<file path="config.mk">
export PLATFORM = ihp-sg13g2
export DESIGN_NAME = mul_div_unit
export DESIGN_NICKNAME = d
export VERILOG_FILES = /design/src/rtl/mdu_pkg.sv /design/src/rtl/mdu_iter_core.sv /design/src/rtl/mul_div_unit.sv
export SDC_FILE = /design/constraint.sdc
export NUM_CORES = 1
export LEC_CHECK = 0
export BUFFER_PORTS_ARGS = -buffer_cell sg13g2_buf_1
export CORE_UTILIZATION = 60
export CTS_BUF_LIST = sg13g2_buf_8
export CTS_CLUSTER_DIAMETER = 40
export DETAILED_ROUTE_END_ITERATION = 6
export GPL_ROUTABILITY_DRIVEN = 0
export PLACE_DENSITY = 0.79
export SYNTH_ARGS = -nofsm -noshare
export SYNTH_HDL_FRONTEND = slang
export SYNTH_SLANG_ARGS = --single-unit
</file>
<file path="constraint.sdc">
create_clock -name Clk -period 9.99 [get_ports Clk]
set_clock_uncertainty 0.2 [all_clocks]
set_input_delay 2.4975 -clock Clk [delete_from_list [all_inputs] [get_ports Clk]]
set_output_delay 2.4975 -clock Clk [all_outputs]
set_load 0.01 [all_outputs]
</file>
<file path="src/rtl/mdu_pkg.sv">
// Shared types and constants for the RV32M multiply/divide unit.
// Also provides a default for the global DATA_WIDTH macro.
`ifndef DATA_WIDTH
`define DATA_WIDTH 32
`endif

package mdu_pkg;

  localparam int XLEN           = `DATA_WIDTH;
  localparam int MDU_ITERATIONS = 32;
  localparam int CNT_W          = 6;

  localparam logic [XLEN-1:0] QUOT_ALL_ONES = '1;
  localparam logic [XLEN-1:0] INT_MIN       = {1'b1, {(XLEN-1){1'b0}}};

  typedef enum logic [2:0] {
    OP_MUL    = 3'b000,
    OP_MULH   = 3'b001,
    OP_MULHSU = 3'b010,
    OP_MULHU  = 3'b011,
    OP_DIV    = 3'b100,
    OP_DIVU   = 3'b101,
    OP_REM    = 3'b110,
    OP_REMU   = 3'b111
  } mdu_op_e;

  typedef enum logic [2:0] {
    S_IDLE,
    S_PREP,
    S_CALC,
    S_FIX,
    S_DONE
  } mdu_state_e;

endpackage

</file>
<file path="src/rtl/mdu_iter_core.sv">
// One combinational iteration of the MDU datapath: shift-add multiply step, and
// (with MDU_DIV_EN defined) a restoring-division step producing one quotient bit.
`ifndef DATA_WIDTH
`define DATA_WIDTH 32
`endif

module mdu_iter_core
  import mdu_pkg::*;
(
`ifdef MDU_DIV_EN
  input  logic              is_div,
`endif
  input  logic [2*XLEN-1:0] acc,
  input  logic [XLEN-1:0]   op_a,
  input  logic [XLEN-1:0]   op_b,
  input  logic [4:0]        step,
  output logic [2*XLEN-1:0] acc_next
);

  logic [2*XLEN-1:0] addend;
`ifdef MDU_DIV_EN
  logic [XLEN:0]     rem_shift;
  logic              ge;
  logic [XLEN-1:0]   rem_new;
`endif

  always_comb begin
    addend = '0;
    if (op_b[step]) begin
      addend = {{XLEN{1'b0}}, op_a} << step;
    end
    acc_next = acc + addend;
`ifdef MDU_DIV_EN
    // Upper word holds the partial remainder, lower word collects quotient bits
    rem_shift = {acc[2*XLEN-1:XLEN], op_a[5'(XLEN-1) - step]};
    ge        = (rem_shift >= {1'b0, op_b});
    rem_new   = ge ? (rem_shift[XLEN-1:0] - op_b) : rem_shift[XLEN-1:0];
    if (is_div) begin
      acc_next = {rem_new, acc[XLEN-2:0], ge};
    end
`endif
  end

endmodule

</file>
<file path="src/rtl/mul_div_unit.sv">
// Iterative RV32M multiply/divide unit with fixed 35-cycle latency.
// Define MDU_DIV_EN to include the divide datapath; otherwise divide ops return 0.
`ifndef DATA_WIDTH
`define DATA_WIDTH 32
`endif

module mul_div_unit
  import mdu_pkg::*;
(
  input  logic                   Clk,
  input  logic                   Rst,
  input  logic                   Start,
  input  logic                   Kill,
  input  logic [2:0]             Op,
  input  logic [`DATA_WIDTH-1:0] OperandA,
  input  logic [`DATA_WIDTH-1:0] OperandB,
  output logic                   Busy,
  output logic                   Done,
  output logic [`DATA_WIDTH-1:0] Result
);

  mdu_state_e        state_q, state_d;
  mdu_op_e           op_q, op_d;
  logic [XLEN-1:0]   a_q, a_d, b_q, b_d;
  logic [XLEN-1:0]   result_q, result_d;
  logic              neg_res_q, neg_res_d, neg_rem_q, neg_rem_d;
  logic [CNT_W-1:0]  cnt_q, cnt_d;
  logic [2*XLEN-1:0] acc_q, acc_d, acc_step, prod;
  logic              sign_a, sign_b;
  logic [XLEN-1:0]   fix_val;

  assign sign_a = a_q[XLEN-1] && (op_q inside {OP_MULH, OP_MULHSU, OP_DIV, OP_REM});
  assign sign_b = b_q[XLEN-1] && (op_q inside {OP_MULH, OP_DIV, OP_REM});
  assign prod   = neg_res_q ? -acc_q : acc_q;

  mdu_iter_core u_iter (
`ifdef MDU_DIV_EN
    .is_div   (op_q[2]),
`endif
    .acc      (acc_q),
    .op_a     (a_q),
    .op_b     (b_q),
    .step     (cnt_q[CNT_W-2:0]),
    .acc_next (acc_step)
  );

  // Negating the whole accumulator also yields the correctly signed quotient in the low word
  always_comb begin
    fix_val = '0;
    if (!op_q[2]) begin
      fix_val = (op_q == OP_MUL) ? prod[XLEN-1:0] : prod[2*XLEN-1:XLEN];
    end
`ifdef MDU_DIV_EN
    else if (op_q == OP_DIV || op_q == OP_DIVU) begin
      if (b_q == '0) begin
        fix_val = QUOT_ALL_ONES;
      end else if (op_q == OP_DIV && neg_res_q && a_q == INT_MIN && b_q == XLEN'(1)) begin
        fix_val = INT_MIN;
      end else begin
        fix_val = prod[XLEN-1:0];
      end
    end else begin
      fix_val = neg_rem_q ? -acc_q[2*XLEN-1:XLEN] : acc_q[2*XLEN-1:XLEN];
    end
`endif
  end

  always_comb begin
    state_d   = state_q;
    op_d      = op_q;
    a_d       = a_q;
    b_d       = b_q;
    neg_res_d = neg_res_q;
    neg_rem_d = neg_rem_q;
    cnt_d     = cnt_q;
    acc_d     = acc_q;
    result_d  = result_q;
    unique case (state_q)
      S_IDLE: begin
        if (Start && !Kill) begin
          op_d    = mdu_op_e'(Op);
          a_d     = OperandA;
          b_d     = OperandB;
          state_d = S_PREP;
        end
      end
      S_PREP: begin
        a_d       = sign_a ? -a_q : a_q;
        b_d       = sign_b ? -b_q : b_q;
        neg_res_d = sign_a ^ sign_b;
        neg_rem_d = sign_a;
        cnt_d     = '0;
        acc_d     = '0;
        state_d   = S_CALC;
      end
      S_CALC: begin
        acc_d = acc_step;
        cnt_d = cnt_q + CNT_W'(1);
        if (cnt_q == CNT_W'(MDU_ITERATIONS - 1)) begin
          state_d = S_FIX;
        end
      end
      S_FIX: begin
        result_d = fix_val;
        state_d  = S_DONE;
      end
      S_DONE: state_d = S_IDLE;
      default: state_d = S_IDLE;
    endcase
    // A flush abandons the operation without touching the previous result
    if (Kill && state_q != S_IDLE) begin
      state_d  = S_IDLE;
      result_d = result_q;
    end
  end

  always_ff @(posedge Clk or posedge Rst) begin
    if (Rst) begin
      state_q   <= S_IDLE;
      op_q      <= OP_MUL;
      a_q       <= '0;
      b_q       <= '0;
      neg_res_q <= 1'b0;
      neg_rem_q <= 1'b0;
      cnt_q     <= '0;
      acc_q     <= '0;
      result_q  <= '0;
    end else begin
      state_q   <= state_d;
      op_q      <= op_d;
      a_q       <= a_d;
      b_q       <= b_d;
      neg_res_q <= neg_res_d;
      neg_rem_q <= neg_rem_d;
      cnt_q     <= cnt_d;
      acc_q     <= acc_d;
      result_q  <= result_d;
    end
  end

  assign Busy   = (state_q == S_PREP) || (state_q == S_CALC) || (state_q == S_FIX);
  assign Done   = (state_q == S_DONE);
  assign Result = result_q;

endmodule

</file>
==> reports/qor.txt, run 1 <==
Ports - 105
failing checks - max-fanout violations
Die ar. - 78100 sq um
CP arrival - 5.39 ns
WL final - 89100 microns
Total GRT Usage - 14.6%
critical-path cell list - buf_1 -> buf_1 -> buf_1 -> buf_1 -> buf_1 -> buf_1 -> nor2b_1 -> a221oi_1 -> a21o_1 -> a221oi_1 -> nor4_1 -> nor3_1 -> a221oi_1 -> nor3_1 -> o21ai_1 -> a221oi_1 -> o21ai_1 -> nand2_2 -> o21ai_1 -> a21oi_2 -> nor4_2 -> o21ai_1 -> a221oi_1 -> mux2_1
CTS tree - done
Switching Share - 41.3%
Syn Area/Cell - 13.0 sq um
Sink Count - 173
CP most frequent cell - buf_1
max-fanout violation count - 1
Worst path max stage delay - 0.49 ns
Worst R2R Start - cnt_q[2]
share of cells above drive strength 1 - 3.02%
nature of the critical path startpoint - register
reg2reg end - acc_q[61]
Crit Path Max Fanout - 8
cell internal pwr - 0.00240 W
area share of the largest cell type after synthesis - 23.6%
DP HPWL - 72000 microns
Die W - 280 microns
Starting DRT DRC Count - 2006
fin crit period - 5.40 ns
Non-Filler Instances - 2849
critical path endpoint - acc_q[61]
HP Class - reg2reg
Worst Setup End Kind - register
Worst setup startpoint - cnt_q[2]
total global routing overflow - 0
Synth Cell Area - 35900 sq um
leak pwr - 1590 nW
core footprint - 59000 sq um
multi-input logic area - 22900 sq um
setup TNS - 0 ns
RSZ-0062 raised after global routing - false
largest net degree at the start of global routing - 17
Yosys reg bits - 173
status - finished, violations left
clock share of power - 14.7%
WP data required - 9.98 ns
DRC Markers - 0
cts bufs inserted - 49
wire per inst - 31.3 microns
Worst path slowest cell - a221oi_1
std cell rows - 64
die height - 280 microns
Slew headroom - 73.4%
Ys Warns - 1
Max VDD drop - 0.00160 V
Post-Place Cells - 2787
number of fill cells - 3191
Clock Pin Slew Worst Setup and Hold Paths - 0.03 ns
Worst-Skew Late Latency - 0.31 ns
ant diodes - 0
sw power - 0.00169 W
register area share after synthesis - 23.6%
Vias/cell - 7.50
Final period util - 54.0%
DRT Pass-1 Iters - 5
Synth cell types - 40
kind of critical path - reg2reg
share of power burned in registers - 32.9%
Synth area leaders - dfrbpq_1 24%, o21ai_1 9.4%, mux4_1 7.1%
top cell type by total area after synthesis - dfrbpq_1
setup violators final - 0
# H-tree levels - 5
first-pass GRT wire length - 136000 microns
FMAX - 185 MHz
final hold violations - 0
FF-to-FF setup slack - 4.59 ns
Slew Limit Fails - 0
r2r worst-path depth - 24
Mapped Cells - 2769
antenna viol nets, final - 0
Worst Hold Launch - Result[22]
initial antenna violation count - 0
via count - 21400
CTS Hold Bufs - 0
Pwr Density - 112 nW/um^2
Total Nets Final - 2909
max-cap violations - 0
Setup Fix Bufs, Post-CTS - 0
FF+latch area - 8480 sq um
CTS max path bufs - 3
combinational share of power - 52.4%
worst slew pin tran - 0.667 ns
Starting Density - 60.8%
area delta synth->final - 1.42%
vias in the first global route - 19700
Synth Flop Type - dfrbpq_1
post-CTS sizing - 0
Tap Cells - 0
Port-buffer cells - 104
Root Buffer - buf_8
Mapped Nets - 2840
cell usage in the layout (no fill, tap or decap), types with 52 or more instances in the layout:
cell      synthesis  layout
mux2_1          100     100
nand2b_1         73      73
nand2_1         215     215
nor2_1          181     181
xnor2_1          97      97
nand3_1         117     117
dfrbpq_1        173     173
nor3_1           91      91
a221oi_1         52      52
a22oi_1         129     129
buf_1           246     399
mux4_1           67      67
a21o_1           83      83
and2_1           63      63
o21ai_1         371     371
a21oi_1         161     161
inv_1           155     168
cell type report:
type | count | area share [%]
repair buffers | 399 | 7.96
inverters | 156 | 2.34
flip-flops and latches | 173 | 23.3
multi-input cells | 2059 | 63.0
clock inverters | 13 | 0.195
clock buffers | 49 | 3.18
kinds of logic after synthesis:
family                    after synthesis  synth area share, %
xor gates and xnor gates              123                 4.98
and+or+nand+nor                       961                 23.8
AOI/OAI and AO/OA                     804                 22.7
DFF                                   173                 23.6
muxes                                 171                 12.4
buffers and inverters                 537                 12.5
power groups by stage:
stage	Sequential (W)	Combinational [W]	Clock, W
global route	0.00136	0.00230	0.000632
global placement	0.00134	0.00201	0
detailed placement	0.00135	0.00207	0
floorplan	0.00123	0.00178	0
finish	0.00134	0.00214	0.000602
CTS	0.00134	0.00208	0.000600
registers in the layout, indices dropped and copies added (netlist names):
| name | count |
|---|---|
| acc_q | 64 |
| cnt_q | 6 |
| Result | 32 |
| b_q | 32 |
| a_q | 32 |
| op_q | 3 |
| state_q | 3 |
| neg_res_q | 1 |
synthesized netlist by cell type (52+ instances only):
master      n
a21o_1     83
a21oi_1   161
a221oi_1   52
a22oi_1   129
and2_1     63
buf_1     246
buf_2      79
dfrbpq_1  173
inv_1     155
mux2_1    100
mux4_1     67
nand2_1   215
nand2b_1   73
nand3_1   117
nor2_1    181
nor3_1     91
o21ai_1   371
xnor2_1    97
metrics by stage:
step / worst slack [ns] / total power, W / util (%) / instance area, sq um / hold slack [ns]
after floorplan: 4.14 / 0.00302 / - / 35900 / 0.0703
after global placement: 4.91 / 0.00335 / 59.6 / 35200 / 0.0797
after detailed placement: 4.77 / 0.00342 / 59.6 / 35200 / 0.0846
after CTS: 4.74 / 0.00402 / 61.7 / 36400 / 0.0922
after global routing: 4.15 / 0.00429 / 61.7 / 36400 / 0.117
final: 4.59 / 0.00408 / 61.7 / 36400 / 0.0933
layer usage:
metal,track usage (%),wire [microns]
Metal2,34.4,38700
Metal3,23.6,40400
Metal4,1.53,9590
Metal5,0,449
worst min-delay path by stage:
stage,to,cells past startpoint
after floorplan,cnt_q[5],1
after global placement,Result[19],2
after detailed placement,Result[22],2
after CTS,Result[22],2
after global routing,Result[17],1
final,Result[22],2
worst max-delay path, delay by kind of cell (launching register included):
kind,cells,cell delay [ns]
AOI/OAI and AO/OA,11,2.41
and+or+nand+nor,6,1.06
muxes,1,0.20
buffers and inverters,6,1.19
DFF,1,0.20
No activity file was read; power rests on OpenSTA's default activity.
==> run 2, diff against run 1 <==
==> constraint.sdc (replaced) <==
create_clock -name Clk -period 5 [get_ports Clk]
set_clock_uncertainty 0.2 [all_clocks]
set_input_delay 1.25 -clock Clk [delete_from_list [all_inputs] [get_ports Clk]]
set_output_delay 1.25 -clock Clk [all_outputs]
set_load 0.01 [all_outputs]
==> run 2 against run 1 <==
Compared with the run above:
- the flow still finishes with violations (max-fanout violations)
- worst setup slack worse by 4.4 ns
- final cell count is 0.77% higher
- cell area is 0.56% higher
- critical endpoint is now acc_q[62]
- via count is 0.35% higher
- register-to-register slack worse by 4.4 ns
- die area stayed put
- total power is 100% higher
==> reports/qor.txt, run 2 (synthesis results as in run 1) <==
Port-buffer cells - 104
fin crit period - 4.81 ns
Slew headroom - 68.3%
RSZ-0062 raised after global routing - false
Sink Count - 173
r2r worst-path depth - 23
Starting DRT DRC Count - 1880
FMAX - 208 MHz
max-fanout violation count - 1
Die ar. - 78100 sq um
Worst setup startpoint - cnt_q[2]
Worst-Skew Late Latency - 0.31 ns
DRT Pass-1 Iters - 5
# H-tree levels - 5
first-pass GRT wire length - 134000 microns
Worst Setup End Kind - register
flip-flop count of the largest register after layout - 64
Pwr Density - 223 nW/um^2
most frequent cells in the layout - 409 x buf_1, 371 x o21ai_1, 215 x nand2_1
WP data required - 4.99 ns
share of cells above drive strength 1 - 3.45%
cts bufs inserted - 49
vias in the first global route - 19700
Vias/cell - 7.46
core footprint - 59000 sq um
Max VDD drop - 0.00495 V
max-cap violations - 0
WL final - 88500 microns
Tap Cells - 0
ant diodes - 0
worst slew pin tran - 0.795 ns
wire per inst - 30.8 microns
final hold violations - 0
Root Buffer - buf_8
largest net degree at the start of global routing - 17
Crit Path Max Fanout - 8
area delta synth->final - 1.98%
failing checks - max-fanout violations
Largest Register - acc_q
DP HPWL - 72200 microns
setup TNS - 0 ns
Slew Limit Fails - 0
CTS Hold Bufs - 0
Final period util - 96.2%
DRC Markers - 0
Total GRT Usage - 14.4%
Starting Density - 60.8%
Min-Delay Path Depth - 2
antenna viol nets, final - 0
Die W - 280 microns
Worst Hold Launch - Result[7]
commonest non-fill, non-tap cell in the layout - buf_1
Total Nets Final - 2931
initial antenna violation count - 0
dpl ws - 0.341 ns
Clock Pin Slew Worst Setup and Hold Paths - 0.03 ns
setup violators final - 0
nature of the critical path startpoint - register
status - finished, violations left
CTS tree - done
via count - 21400
fin util - 62.0%
std cell rows - 64
Worst R2R Start - cnt_q[2]
leak pwr - 1570 nW
CP arrival - 4.80 ns
setup ws final - 0.191 ns
kind of critical path - reg2reg
total global routing overflow - 0
Ports - 105
CTS max path bufs - 3
die height - 280 microns
HP Class - reg2reg
## run 2: timing repair
item / 4_1_cts / 5_1_grt
endpoints found under the hold margin: 0 / 0
setup buffers: 0 / 7
endpoints found under the setup margin: 0 / 4
resized for setup: 0 / 1
## run 2: final timing paths
path,to,slack [ns]
setup / recovery,acc_q[62],0.19
hold / removal,Result[7],0.08
setup reg to reg,acc_q[62],0.19
hold reg to reg,Result[7],0.08
max in group asynchronous,acc_q[33],2.46
min in group asynchronous,b_q[8],1.08
## run 2: power by group
part | switching (W) | total (W) | internal (W)
Sequential | 0.000329 | 0.00269 | 0.00236
Clock | 0.000454 | 0.00118 | 0.000726
Combinational | 0.00257 | 0.00429 | 0.00172
## run 2: worst max-delay path, stage by stage (launching register included)
cell and delay [ns]:
dfrbpq_1 0.23, buf_1 0.20, buf_1 0.24, buf_1 0.21, mux2_1 0.20, mux4_1 0.28, a22oi_1 0.11, nand3b_1 0.24
buf_1 0.20, o21ai_1 0.12, a221oi_1 0.16, nor4_2 0.26, o21ai_1 0.19, a221oi_1 0.20, nor2_1 0.10, a221oi_1 0.29
o21ai_1 0.23, a21oi_1 0.16, nor2_2 0.08, o21ai_1 0.27, nand3_1 0.18, and3_1 0.14, or4_1 0.16, nand3_1 0.04
## run 2: per-stage QoR
step	total power (W)	hold slack (ns)	std cells	area, sq um
2_1_floorplan	0.00603	0.0703	2769	35900
3_3_place_gp	0.00672	0.0743	2802	35300
3_5_place_dp	0.00686	0.0822	2802	35300
4_1_cts	0.00805	0.0901	2864	36500
5_1_grt	0.00858	0.106	2871	36600
6_report	0.00816	0.0841	2871	36600
## run 2: area by class of cell
type | count | area, sq um
Multi-Input combinational cell | 2059 | 22900
Clock buffer | 49 | 1160
Timing Repair Buffer | 421 | 3100
Inverter | 156 | 853
Sequential cell | 173 | 8480
Fill cell | 3169 | 22400
Clock inverter | 13 | 70.8
## run 2: routing by layer
layer	track usage, %	vias to the layer above	wire [microns]
Metal5	0.192	-	617
Metal4	1.53	54	9730
Metal3	22.7	1445	39300
Metal2	34.5	9900	38900
Metal1	-	10000	-
==> run 3, diff against run 2 <==
--- a/config.mk
+++ b/config.mk
@@ -6,6 +6,7 @@
 export NUM_CORES = 1
 export LEC_CHECK = 0
 export BUFFER_PORTS_ARGS = -buffer_cell sg13g2_buf_1
+export CAP_MARGIN = 20
 export CORE_UTILIZATION = 60
 export CTS_BUF_LIST = sg13g2_buf_8
 export CTS_CLUSTER_DIAMETER = 40
@@ -14,4 +15,5 @@
 export PLACE_DENSITY = 0.79
 export SYNTH_ARGS = -nofsm -noshare
 export SYNTH_HDL_FRONTEND = slang
+export SYNTH_HIERARCHICAL = 1
 export SYNTH_SLANG_ARGS = --single-unit
==> run 3 against run 2 <==
Compared with the run above:
- highest routed layer unchanged
- sequential cell count unchanged
- the run still ends with max-fanout violations unresolved
- synthesized cell count shrank 4.2%
- fmax rose by 1.5%
- register-to-register slack improved by 0.07 ns
- synthesized area fell by 4.2%
- worst hold slack worse by 0.0035 ns
- worst setup slack improved by 0.071 ns
==> reports/qor.txt, run 3 <==
leak pwr - 1470 nW
Sink Count - 173
Metal3 Wirelength - 36800 microns
final hold violations - 0
Total GRT Usage - 14.1%
CTS Hold Bufs - 0
Worst Hold Launch - Result[10]
CP most frequent cell - o21ai_1
max-fanout violation count - 1
first-pass GRT wire length - 130000 microns
number of fill cells - 2998
Root Buffer - buf_8
wire per inst - 30.4 microns
WP data required - 4.99 ns
failing checks - max-fanout violations
fin util - 62.8%
most common cell in the netlist - o21ai_1
Largest Register - acc_q
std cell rows - 62
FF+latch area - 8480 sq um
Vias/cell - 7.49
CP arrival - 4.73 ns
DRT Pass-1 Iters - 7
CTS tree - done
Ys Warns - 4
DRC Markers - 0
top cell type by total area after synthesis - dfrbpq_1
fin crit period - 4.74 ns
vias in the first global route - 19200
via count - 20700
# H-tree levels - 5
Yosys reg bits - 173
setup violators final - 0
WL final - 83900 microns
Starting Density - 61.3%
Min-Delay Path Depth - 2
Mapped Nets - 2723
HP Class - reg2reg
setup ws final - 0.261 ns
Post-Place Cells - 2692
Worst setup startpoint - cnt_q[0]
commonest non-fill, non-tap cell in the layout - buf_1
Mapped Cells - 2652
total global routing overflow - 0
Total Nets Final - 2817
die height - 274 microns
Clock Pin Slew Worst Setup and Hold Paths - 0.03 ns
setup TNS - 0 ns
Final period util - 94.8%
Worst R2R Start - cnt_q[0]
status - finished, violations left
FMAX - 211 MHz
Ports - 105
flip-flop count of the largest register after layout - 64
nature of the critical path startpoint - register
area delta synth->final - 2.33%
Synth cell types - 42
Pwr Density - 227 nW/um^2
Commonest cells post-synth - 304 x o21ai_1, 242 x buf_1, 186 x nand2_1
Worst Hold Endpoint - Result[10]
ant diodes - 0
Worst path slowest cell - mux4_1
hold slack final - 0.0806 ns
WL Metal2 - 38200 microns
Synth Flop Type - dfrbpq_1
share of cells above drive strength 1 - 3.55%
Slew Limit Fails - 0
max-cap violations - 0
Max VDD drop - 0.00459 V
initial antenna violation count - 0
reg2reg end - acc_q[60]
area share of the largest cell type after synthesis - 24.7%
core footprint - 56000 sq um
Worst Setup End Kind - register
Port-buffer cells - 104
worst slew pin tran - 0.667 ns
Worst path max stage delay - 0.30 ns
register area share after synthesis - 24.7%
Synth area leaders - dfrbpq_1 25%, o21ai_1 8.0%, mux4_1 5.2%
Die ar. - 75200 sq um
Syn Area/Cell - 13.0 sq um
wire length on Metal4 - 8680 microns
largest net degree at the start of global routing - 17
Starting DRT DRC Count - 2211
dpl ws - 0.323 ns
antenna viol nets, final - 0
multi-input logic area - 21800 sq um
Die W - 274 microns
FF-to-FF setup slack - 0.26 ns
cts bufs inserted - 49
Synth Cell Area - 34400 sq um
CTS max path bufs - 3
r2r worst-path depth - 25
kind of critical path - reg2reg
RSZ-0062 raised after global routing - false
Crit Path Max Fanout - 8
Slew headroom - 73.4%
Non-Filler Instances - 2757
most frequent cells in the layout - 363 x buf_1, 304 x o21ai_1, 186 x nand2_1
Tap Cells - 0
Worst-Skew Late Latency - 0.32 ns
DP HPWL - 67700 microns
## run 3: final cells by class
cell class / count / share of cell area, %
repair buffers: 372 / 7.72
clock inverters: 13 / 0.201
inverters: 168 / 2.62
clock buffers: 49 / 3.29
flip-flops and latches: 173 / 24.1
multi-input cells: 1982 / 62.1
## run 3: critical path, delay by kind of cell (launching register included)
kind,cells,cell delay (ns)
AOI/OAI and AO/OA,11,1.76
and+or+nand+nor,6,0.89
buffers and inverters,4,0.70
muxes,3,0.70
DFF,1,0.24
xor gates and xnor gates,1,0.12
## run 3: where the power goes
| group | switching [W] | internal [W] | total (W) |
|---|---|---|---|
| logic | 0.00244 | 0.00158 | 0.00402 |
| registers | 0.000355 | 0.00239 | 0.00275 |
| clock network | 0.000471 | 0.000727 | 0.00120 |
## run 3: what timing repair did
action                     4_1_cts  5_1_grt
setup buffers                    0        3
setup endpoints to repair        0        6
resized for setup                0        4
## run 3: metrics by stage
| stage | area, sq um | power (W) |
|---|---|---|
| 3_3_place_gp | 33900 | 0.00653 |
| 4_1_cts | 35100 | 0.00785 |
| 5_1_grt | 35200 | 0.00839 |
| 6_report | 35200 | 0.00797 |
| 2_1_floorplan | 34400 | 0.00588 |
| 3_5_place_dp | 33900 | 0.00665 |
## run 3: cells by family after synthesis
kind of cell | after synthesis | synth area share [%]
AO/OA/AOI/OAI | 711 | 21.0
XOR/XNOR | 152 | 6.42
buffers and inverters | 497 | 11.9
flip-flops | 173 | 24.7
multiplexers | 138 | 10.0
AND/OR/NAND/NOR | 981 | 26.0
## run 3: worst max-delay path by stage
stage | endpoint | cells after the start
3_3_place_gp | acc_q[60] | 25
3_5_place_dp | acc_q[61] | 24
4_1_cts | acc_q[61] | 24
6_report | acc_q[60] | 25
5_1_grt | acc_q[60] | 25
2_1_floorplan | Result[0] | 1
## run 3: layer usage
layer | share of wire [%] | up-vias | global-route usage, %
Metal1 | - | 9666 | -
Metal2 | 46 | 9575 | 34.5
Metal4 | 10 | 27 | 1.36
Metal3 | 44 | 1395 | 22.1
Metal5 | 0.24 | - | 0
